<file path="config.mk">
export PLATFORM = asap7
export DESIGN_NAME = fetch_cycle
export DESIGN_NICKNAME = d
export VERILOG_FILES = /design/src/rtl/fetch_cycle.sv
export SDC_FILE = /design/constraint.sdc
export NUM_CORES = 1
export LEC_CHECK = 0
export ABC_AREA = 1
export BUFFER_PORTS_ARGS = -buffer_cell BUFx2_ASAP7_75t_R
export CORE_UTILIZATION = 50
export CORNER = TC
export DETAILED_ROUTE_END_ITERATION = 6
export PLACE_DENSITY = 0.79
export SLEW_MARGIN = 15
export SYNTH_ARGS = -nofsm -noshare
export SYNTH_HDL_FRONTEND = slang
export SYNTH_SLANG_ARGS = --single-unit
export TNS_END_PERCENT = 30
</file>
<file path="constraint.sdc">
# times in ps, capacitances in fF
create_clock -name clk_i -period 260 [get_ports clk_i]
set_input_delay 0 -clock clk_i [delete_from_list [all_inputs] [get_ports clk_i]]
set_output_delay 0 -clock clk_i [all_outputs]
set_load 2 [all_outputs]
</file>
<file path="src/rtl/fetch_cycle.sv">
// IF stage: owns the PC, fetches over req/gnt/rvalid and feeds the IF/ID register.
// Optional performance counters are enabled with FETCH_PERF_CNT_EN.
module fetch_cycle #(
    parameter logic [31:0] RESET_PC  = 32'h0000_0000,
    parameter logic [31:0] NOP_INSTR = 32'h0000_0013
) (
    input  logic        clk_i,
    input  logic        rst_i,
    input  logic        stall_i,
    input  logic        redirect_i,
    input  logic [31:0] redirect_pc_i,
    output logic        imem_req_o,
    output logic [31:0] imem_addr_o,
    input  logic        imem_gnt_i,
    input  logic        imem_rvalid_i,
    input  logic [31:0] imem_rdata_i,
    output logic [31:0] instr_D,
    output logic [31:0] pc_D,
    output logic        valid_D,
    output logic [31:0] perf_fetched_o,
    output logic [31:0] perf_bubble_o
);

    typedef enum logic [1:0] {
        S_REQ  = 2'd0,
        S_WAIT = 2'd1,
        S_HOLD = 2'd2
    } state_t;

    state_t      state_q, state_d;
    logic [31:0] pc_q, pc_d;
    logic [31:0] req_pc_q, req_pc_d;
    logic [31:0] buf_q, buf_d;
    logic        discard_q, discard_d;
    logic [31:0] instr_q, pc_d_q;
    logic        valid_q;

    logic        deliver;
    logic [31:0] deliver_instr;
    logic        load_bubble;
    logic [31:0] redirect_tgt;

    assign redirect_tgt = {redirect_pc_i[31:2], 2'b00};

    always_comb begin
        state_d       = state_q;
        pc_d          = pc_q;
        req_pc_d      = req_pc_q;
        buf_d         = buf_q;
        discard_d     = discard_q;
        deliver       = 1'b0;
        deliver_instr = buf_q;
        unique case (state_q)
            S_REQ: begin
                if (redirect_i) begin
                    pc_d = redirect_tgt;
                    if (imem_gnt_i) begin
                        state_d   = S_WAIT;
                        req_pc_d  = pc_q;
                        discard_d = 1'b1;
                    end
                end else if (imem_gnt_i) begin
                    state_d  = S_WAIT;
                    req_pc_d = pc_q;
                end
            end
            S_WAIT: begin
                if (redirect_i) begin
                    pc_d = redirect_tgt;
                    if (imem_rvalid_i) begin
                        state_d   = S_REQ;
                        discard_d = 1'b0;
                    end else begin
                        discard_d = 1'b1;
                    end
                end else if (imem_rvalid_i) begin
                    if (discard_q) begin
                        discard_d = 1'b0;
                        state_d   = S_REQ;
                    end else if (!stall_i) begin
                        deliver       = 1'b1;
                        deliver_instr = imem_rdata_i;
                        pc_d          = req_pc_q + 32'd4;
                        state_d       = S_REQ;
                    end else begin
                        buf_d   = imem_rdata_i;
                        state_d = S_HOLD;
                    end
                end
            end
            S_HOLD: begin
                if (redirect_i) begin
                    pc_d    = redirect_tgt;
                    state_d = S_REQ;
                end else if (!stall_i) begin
                    deliver = 1'b1;
                    pc_d    = req_pc_q + 32'd4;
                    state_d = S_REQ;
                end
            end
            default: state_d = S_REQ;
        endcase
    end

    // Redirect forces a bubble even while stalled.
    assign load_bubble = redirect_i || (!stall_i && !deliver);

    always_ff @(posedge clk_i) begin
        if (rst_i) begin
            state_q   <= S_REQ;
            pc_q      <= RESET_PC;
            req_pc_q  <= RESET_PC;
            buf_q     <= NOP_INSTR;
            discard_q <= 1'b0;
            instr_q   <= NOP_INSTR;
            pc_d_q    <= 32'd0;
            valid_q   <= 1'b0;
        end else begin
            state_q   <= state_d;
            pc_q      <= pc_d;
            req_pc_q  <= req_pc_d;
            buf_q     <= buf_d;
            discard_q <= discard_d;
            if (load_bubble) begin
                instr_q <= NOP_INSTR;
                valid_q <= 1'b0;
            end else if (deliver) begin
                instr_q <= deliver_instr;
                pc_d_q  <= req_pc_q;
                valid_q <= 1'b1;
            end
        end
    end

    assign imem_req_o  = (state_q == S_REQ);
    assign imem_addr_o = {pc_q[31:2], 2'b00};
    assign instr_D     = instr_q;
    assign pc_D        = pc_d_q;
    assign valid_D     = valid_q;

`ifdef FETCH_PERF_CNT_EN
    logic [31:0] fetched_q, bubble_q;

    always_ff @(posedge clk_i) begin
        if (rst_i) begin
            fetched_q <= 32'd0;
            bubble_q  <= 32'd0;
        end else begin
            if (load_bubble)
                bubble_q <= bubble_q + 32'd1;
            else if (deliver)
                fetched_q <= fetched_q + 32'd1;
        end
    end

    assign perf_fetched_o = fetched_q;
    assign perf_bubble_o  = bubble_q;
`else
    assign perf_fetched_o = 32'd0;
    assign perf_bubble_o  = 32'd0;
`endif

endmodule

</file>
==> results of run 1 <==
-- cells by family after synthesis --
| kind of cell | count (synthesis) | synth area share [%] |
|---|---|---|
| compound gates | 331 | 27.8 |
| xor+xnor | 5 | 0.634 |
| buf+inv | 337 | 15.7 |
| flops | 164 | 37.8 |
| other cells | 1 | 0.0346 |
| simple gates | 250 | 18.0 |
-- state kept, by name (all words and copies together) (netlist names) --
| name | cells |
|---|---|
| state_q | 2 |
| valid_D | 1 |
| pc_D | 32 |
| buf_q | 32 |
| req_pc_q | 32 |
| discard_q | 1 |
| pc_q | 32 |
| instr_D | 32 |
-- repair_timing --
action	CTS	global route
pin swaps	2	7
gates cloned	0	5
setup buffers	1	7
hold endpoints to repair	101	2
gates resized for setup	11	19
hold buffers	208	2
setup endpoints to repair	112	124
-- worst max-delay path, cell delays in order, from the launching register on --
cell and delay (ps):
DFFHQNx2 69, BUFx6f 25, NOR2x2 14, OR2x6 26, OAI21x1 14, NOR2x2 19
BUFx12f 27, AND2x2 27, OAI21x1 12, AOI21x1 12
-- cell usage in the layout (no fill, tap or decap), drive strengths merged --
| cell type | netlist | layout |
|---|---|---|
| AO22 | 3 | 3 |
| AND4 | 2 | 2 |
| AO21 | 37 | 37 |
| NOR3 | 3 | 3 |
| CKINVDC | 0 | 4 |
| OAI21 | 20 | 20 |
| AND2 | 57 | 57 |
| DFFHQN | 164 | 164 |
| OA211 | 34 | 34 |
| OR3 | 10 | 10 |
| AOI211 | 2 | 2 |
| OR2 | 2 | 2 |
| AO32 | 29 | 29 |
| OA21 | 176 | 176 |
| XOR2 | 5 | 5 |
| NOR2 | 65 | 65 |
| AND3 | 12 | 12 |
| TIELO | 1 | 66 |
| INV | 179 | 188 |
| NAND2 | 96 | 96 |
| NAND3 | 3 | 3 |
| BUF | 158 | 461 |
| AOI21 | 30 | 30 |
-- stage by stage --
step	TNS (ps)	area (um^2)
2_1_floorplan	-414	130
3_3_place_gp	-396	139
3_5_place_dp	-737	139
4_1_cts	-225	161
5_1_grt	-1034	163
6_report	-333	163
-- layout make-up --
class                   count  area share, %
repair buffers            442           21.8
well taps                 116           2.08
flip-flops and latches    164           29.4
multi-input cells         586           36.4
inverters                 179           4.90
clock inverters            13           1.36
clock buffers              19           2.27
tie cells                  66           1.78
-- how the worst min path moves through the flow --
stage | start | endpoint | cells after the start | slack, ps
finish | redirect_pc_i[29] | pc_q[29] | 7 | 2
global route | imem_rdata_i[4] | buf_q[4] | 6 | 0.4
CTS | imem_rdata_i[17] | buf_q[17] | 6 | 0.06
detailed placement | redirect_pc_i[10] | pc_q[10] | 3 | 28
global placement | redirect_pc_i[10] | pc_q[10] | 3 | 28
floorplan | redirect_pc_i[10] | pc_q[10] | 2 | 9
-- per-layer routing --
metal	vias to the layer above	track usage [%]	routed length, um
M1	4067	-	-
M2	5360	23.5	1010
M3	765	23.9	1530
M4	153	4.18	373
M5	0	3.21	126
M6	0	0	0
M7	-	0	0
-- report_power, final --
part | internal [mW] | total [mW] | switching (mW)
Combinational | 0.186 | 0.364 | 0.178
Clock | 0.324 | 0.654 | 0.330
Sequential | 0.796 | 0.825 | 0.0290
Total | 1.31 | 1.84 | 0.538
-- cells in the mapped netlist (all sizes together) --
cell type | n | area [um^2]
AOI211 | 2 | 0.350
NAND3 | 3 | 0.481
XOR2 | 5 | 0.802
AO32 | 29 | 3.38
BUF | 158 | 12.0
TIELO | 1 | 0.0437
AO22 | 3 | 0.394
OR3 | 10 | 0.875
OA21 | 176 | 18.0
OA211 | 34 | 3.97
OR2 | 2 | 0.175
NAND2 | 96 | 8.51
AOI21 | 30 | 3.50
NOR3 | 3 | 0.481
AND2 | 57 | 4.99
DFFHQN | 164 | 47.8
OAI21 | 20 | 2.33
AND3 | 12 | 1.17
INV | 179 | 7.90
NOR2 | 65 | 5.86
AND4 | 2 | 0.204
AO21 | 37 | 3.24
==> flow_summary.toml, run 1 <==
[run_status]
status = "finished with violations"
violations = "negative setup slack"

[clock_network]
htreeDepth = 4
clk_latency_ps = 89
root_buffer = "BUFx4"
numClockSinks = 164
clkTransAtPathRegs_ps = 19
cts_buffer_depth = 2
cts_inserted_buffers = 17
cts_tree = "built"

[routing]
ant_nets = 0
vias = 10345
route.detailed.drc = 0
avgViaCountPerCell = 6.53
wl_per_cell_um = 1.92
dr.first_iter.drc_count = 178
wl_mm = 3.04
drt_pass1_iterations = 4

[layout]
drive_gt1_share_pct = 52.2
stdcell_count = 1585
register_area_um2 = 47.8
fillers = 1199
areaGrowthSynthToFinish_pct = 28.6
nNetsFinal = 1526
multiInputGateArea_um2 = 59.2
postLayoutCoreUtil_pct = 65.6
insertedDiodeCount = 0

[synthesis]
syn_inst = 1088
ys_types = 30
syn_area_per_cell_um2 = 0.116
ys_ff_latch = 164
yosys_warnings = 1
synth.cell_area_um2 = 126
yosysSeqAreaShare_pct = 37.8

[grt]
first_global_vias = 9910
grt_max_degree = 47
grt_usage_pct = 11.3
grt_pass1_wl_mm = 4.72
overflow = 0

[timing]
period_minus_slack_ps = 273
finalSetupViolCount = 66
period_share_pct = 105
max_freq_ghz = 3.66
slew_violations = 0
worst_slew_pin_slew_ps = 107
whs_ps = 1.80
hold_viol_final = 0
relSlewSlack_pct = 66.6
rsz0062_at_grt = "yes"
finClkSkew_ps = 7.67
worst_slack_ps = -13.1

[worst_setup_path]
crit_path_start_kind = "flop"
r2r_cells = 9
cp_max_fo = 29
reg2reg_setup_slack_ps = -13
r2r_end = "pc_q[24]"
endpoint_kind = "flop"
r2r_start = "state_q[1]"
crit_path_start = "state_q[1]"
crit_type = "flop to flop"
arrival_ps = 341
crit_path_end = "pc_q[24]"
cp_data_required_time_ps = 327

[pwr]
vdd_drop_max_uv = 5090
p_per_area_nw_per_um2 = 11300
leakagePower_nw = 157
totalPowerFinal_mw = 1.84

[place]
gp_congestion = 0.585
dpl.cell_count = 1330
place_hpwl_mm = 1.97
dp_slack_ps = -16.2
numPortBuffers = 163

[die]
die_h_um = 17.9
ioPinCount = 232
die-area_um2 = 320
die_w_um = 17.9
std_cell_rows = 58
start_util_pct = 51.0
core_region_area_um2 = 248

[flow_run]
cap_violations = 0

[worst_hold_path]
hold_path_class = "input pin to flop"
(Power assumes the default switching activity.)
==> run 2, diff against run 1 <==
--- a/config.mk
+++ b/config.mk
@@ -7,10 +7,12 @@
 export LEC_CHECK = 0
 export ABC_AREA = 1
 export BUFFER_PORTS_ARGS = -buffer_cell BUFx2_ASAP7_75t_R
-export CORE_UTILIZATION = 50
+export CELL_PAD_IN_SITES_DETAIL_PLACEMENT = 1
+export CELL_PAD_IN_SITES_GLOBAL_PLACEMENT = 2
+export CORE_UTILIZATION = 31
 export CORNER = TC
 export DETAILED_ROUTE_END_ITERATION = 6
-export PLACE_DENSITY = 0.79
+export PLACE_DENSITY_LB_ADDON = 0.1
 export SLEW_MARGIN = 15
 export SYNTH_ARGS = -nofsm -noshare
 export SYNTH_HDL_FRONTEND = slang
==> run 2 against run 1 <==
Effect of this change: the flow still finishes with violations (negative setup slack); critical path depth is the same; final cell count increased by 5.1%; sequential power about the same; fmax shrank 0.48%; count of clock-buffer cells in the layout is 9 higher; sequential share of layout area is 0.83 points lower; largest cell class unchanged; largest power group unchanged.
==> flow_summary.toml, run 2 (synthesis results as in run 1) <==
[run_status]
status = "finished with violations"
violations = "negative setup slack"

[clock_network]
cts_tree = "built"
clkTransAtPathRegs_ps = 16
numClockSinks = 164
cts_buffer_depth = 2
cts_inserted_buffers = 17
root_buffer = "BUFx4"
clk_latency_ps = 88
htreeDepth = 4

[worst_setup_path]
crit_path_start = "state_q[0]"
crit_path_start_kind = "flop"
cp_data_required_time_ps = 333
cp_max_fo = 9
crit_type = "flop to flop"
r2r_start = "state_q[0]"
arrival_ps = 347
endpoint_kind = "flop"

[place]
place_hpwl_mm = 2.49
dpl.cell_count = 1390
gp_congestion = 0.545
numPortBuffers = 163

[routing]
drt_pass1_iterations = 4
dr.first_iter.drc_count = 93
vias = 10173
wl_mm = 3.57
ant_nets = 0
avgViaCountPerCell = 6.11
wl_per_cell_um = 2.14
route.detailed.drc = 0

[layout]
postLayoutCoreUtil_pct = 41.6
fillers = 2745
nNetsFinal = 1575
insertedDiodeCount = 0
stdcell_count = 1666
drive_gt1_share_pct = 53.8
layout_common_cells = "BUFx2 (402), OA21x2 (176), INVx1 (171), DFFHQNx1 (163), NAND2x1 (91)"
layout_commonest_cell = "BUFx2"
areaGrowthSynthToFinish_pct = 32.3

[die]
std_cell_rows = 74
die-area_um2 = 493
ioPinCount = 232
core_region_area_um2 = 402
die_w_um = 22.2
die_h_um = 22.2
start_util_pct = 31.4

[pwr]
pwr-share-comb_pct = 19.6
power.switching_uw = 505
switching_share_pct = 26.3
vdd_drop_max_uv = 3620
leakagePower_nw = 164
p_int_mw = 1.42
clock_power_share_pct = 37.4
seq_power_share_pct = 43.0
p_per_area_nw_per_um2 = 11500

[grt]
grt_usage_pct = 8.79
first_global_vias = 10341
overflow = 0
grt_max_degree = 48
grt_pass1_wl_mm = 5.36

[timing]
worst_slack_ps = -14.4
slew_violations = 0
relSlewSlack_pct = 64.6
period_share_pct = 106
period_minus_slack_ps = 274
worst_slew_pin_slew_ps = 113
hold_viol_final = 0
finClkSkew_ps = 6.63
rsz0062_at_grt = "yes"
finalSetupViolCount = 74
max_freq_ghz = 3.64

[worst_hold_path]
hold_path_class = "input pin to flop"
hold_path_startpoint = "rst_i"

[flow_run]
cap_violations = 0
[run 2: cell types whose count changed in the layout (fill, tap and decap cells not counted), moves of 2 or more]
cell,change
BUFx24,+2
BUFx2,+29
INVx6,-2
BUFx6f,+3
BUFx4f,+5
CKINVDCx5p33,-3
INVx3,+2
BUFx10,+2
BUFx12f,-2
INVx5,-3
BUFx3,+19
[run 2: power by group through the flow]
stage                     sequential (mW)  combinational (mW)  clock [mW]
final                               0.826               0.378       0.719
after global routing                0.827               0.399       0.754
after CTS                           0.827               0.375       0.733
after detailed placement            0.852               0.308           0
after global placement              0.853               0.307           0
after floorplan                     0.850               0.253           0
[run 2: timing repair]
action,4_1_cts,5_1_grt
setup buffers,1,1
pin swaps,9,8
gates resized for setup,15,11
setup endpoints to repair,87,122
gates cloned,4,1
hold buffers,234,3
endpoints found under the hold margin,122,3
[run 2: cell type report]
class / instances / area, um^2 / share of cell area [%]
Timing Repair Buffer: 491 / 39.3 / 23.5
Sequential cell: 164 / 47.8 / 28.6
Clock buffer: 28 / 5.38 / 3.22
Tie cell: 66 / 2.89 / 1.73
Clock inverter: 4 / 0.292 / 0.174
Inverter: 179 / 8.02 / 4.79
Tap cell: 148 / 4.32 / 2.58
Multi-Input combinational cell: 586 / 59.3 / 35.4
[run 2: path summary, 6_finish.rpt]
check | end | slack (ps) | cells past startpoint
worst max register to register | pc_q[15] | -14 | 9
worst max-delay path | pc_q[15] | -14 | 9
worst min register to register | pc_q[0] | 62 | 1
worst min-delay path | pc_q[31] | 5 | 4
[run 2: critical path, cell delays in order, from the launching register on]
cell and delay [ps]:
DFFHQNx2 74, INVx2 19, NOR2x2 14, OR2x6 31, OAI21x1 18, NOR2x2 20
INVx4 20, BUFx12f 23, AO21x1 16, OA21x2 21
[run 2: through the flow]
step                      setup slack (ps)  hold WS, ps  power, mW  setup TNS, ps  instance area [um^2]
after CTS                            -15.0       0.0380       1.94           -412                   166
after detailed placement             -18.5         29.5       1.16           -810                   143
after global routing                 -24.5        0.475       1.98          -1286                   167
after floorplan                      -9.54         8.61       1.10           -414                   130
final                                -14.4         5.17       1.92           -421                   167
after global placement               -15.1         29.4       1.16           -509                   143
[run 2: metal layers]
layer  global-route usage [%]  wire (um)  vias to the layer above
M1                          -          -                     4165
M2                       18.5       1440                     5460
M3                       18.8       1790                      405
M4                       3.15        219                      143
M5                       2.11        123                        0
M6                          0          0                        0
M7                          0          0                        -
==> run 3, diff against run 2 <==
--- a/config.mk
+++ b/config.mk
@@ -7,8 +7,10 @@
 export LEC_CHECK = 0
 export ABC_AREA = 1
 export BUFFER_PORTS_ARGS = -buffer_cell BUFx2_ASAP7_75t_R
+export CAP_MARGIN = 5
 export CELL_PAD_IN_SITES_DETAIL_PLACEMENT = 1
 export CELL_PAD_IN_SITES_GLOBAL_PLACEMENT = 2
+export CORE_MARGIN = 1.5
 export CORE_UTILIZATION = 31
 export CORNER = TC
 export DETAILED_ROUTE_END_ITERATION = 6
==> run 3 against run 2 <==
Effect of this change: the flow still finishes with violations (negative setup slack); highest routed layer unchanged; wire length up 3.3%; global-route usage down 0.48 points; cell area shrank 0.38%; largest power group unchanged.
==> flow_summary.toml, run 3 (synthesis results as in run 1) <==
[pwr]
totalPowerFinal_mw = 1.88
vdd_drop_max_uv = 4060
leakagePower_nw = 162
p_per_area_nw_per_um2 = 11300

[grt]
grt_max_degree = 61
grt_pass1_wl_mm = 5.57
overflow = 0
grt_usage_pct = 8.31
first_global_vias = 10375

[routing]
ant_nets = 0
dr.first_iter.drc_count = 138
vias = 10229
route.detailed.drc = 0
wl_mm = 3.69
drt_pass1_iterations = 3
avgViaCountPerCell = 6.11
wl_per_cell_um = 2.20

[clock_network]
cts_inserted_buffers = 17
cts_buffer_depth = 2
clkTransAtPathRegs_ps = 18
clk_latency_ps = 88
cts_tree = "built"
root_buffer = "BUFx4"
htreeDepth = 4
numClockSinks = 164

[layout]
fillers = 2761
layout_common_cells = "BUFx2 (403), OA21x2 (176), INVx1 (173), DFFHQNx1 (164), NAND2x1 (92)"
insertedDiodeCount = 0
stdcell_count = 1673
postLayoutCoreUtil_pct = 41.4
layout_commonest_cell = "BUFx2"
nNetsFinal = 1582
areaGrowthSynthToFinish_pct = 31.8
drive_gt1_share_pct = 53.8

[die]
die_w_um = 23.2
die_h_um = 23.2
core_region_area_um2 = 402
start_util_pct = 31.4
ioPinCount = 232
std_cell_rows = 74
die-area_um2 = 538

[worst_hold_path]
hold_path_class = "input pin to flop"

[timing]
finClkSkew_ps = 6.27
max_freq_ghz = 3.58
relSlewSlack_pct = 62.6
worst_slew_pin_slew_ps = 120
period_minus_slack_ps = 279
rsz0062_at_grt = "yes"
finalSetupViolCount = 65
hold_viol_final = 0
slew_violations = 0
whs_ps = 3.96
worst_slack_ps = -19.5
period_share_pct = 107

[worst_setup_path]
crit_path_start_kind = "flop"
crit_type = "flop to flop"
endpoint_kind = "flop"
reg2reg_setup_slack_ps = -19
arrival_ps = 352
cp_max_fo = 37
cp_data_required_time_ps = 333

[flow_run]
cap_violations = 0

[place]
gp_congestion = 0.545
place_hpwl_mm = 2.65
dpl.cell_count = 1393
numPortBuffers = 163

[run_status]
status = "finished with violations"
violations = "negative setup slack"
## run 3: routing by layer
metal	wire length, um	track usage [%]
M6	0	0
M3	1780	17.3
M4	224	2.81
M7	0	0
M5	155	2.53
M2	1520	17.7
## run 3: power breakdown
group	total (mW)	switching, mW	internal (mW)	leakage (nW)
clock network	0.672	0.310	0.363	7.42
logic	0.378	0.185	0.193	119
registers	0.825	0.0280	0.797	36.3
## run 3: critical path: stages, from the launching register on
cell and delay [ps]:
DFFHQNx1 71, INVx2 21, NOR2x2 15, AND2x2 26, NOR2x2 16, BUFx6f 20, BUFx12f 19, OA21x2 35
OA21x2 21
## run 3: layout make-up
class                      instances  area [um^2]  share of cell area [%]
sequential                       164         47.8                    28.7
inverter                         179         7.98                    4.78
timing repair buffer             498         39.3                    23.6
tie                               66         2.89                    1.73
clock inverter                     8        0.758                   0.455
tap                              148         4.32                    2.59
multi-input combinational        586         59.2                    35.5
clock buffer                      24         4.46                    2.68
## run 3: what timing repair did
item / in CTS / in global routing
endpoints found under the setup margin: 94 / 132
hold endpoints to repair: 100 / 2
pin swaps: 18 / 20
hold buffers: 236 / 2
gates resized for setup: 10 / 15
setup buffers: 3 / 5
cloned: 1 / 1
## run 3: worst paths after layout
| kind | to | depth (start not counted) | startpoint |
|---|---|---|---|
| hold / removal | pc_q[29] | 5 | rst_i |
| setup / recovery | pc_D[10] | 8 | state_q[0] |
| hold reg to reg | pc_q[1] | 1 | pc_q[1] |
| setup reg to reg | pc_D[10] | 8 | state_q[0] |
## run 3: per-stage QoR
stage	setup slack (ps)	TNS (ps)	area (um^2)
after floorplan	-9.54	-414	130
after global placement	-17.2	-622	142
after detailed placement	-22.1	-849	142
after CTS	-10.8	-542	165
after global routing	-22.9	-1185	167
final	-19.5	-541	167
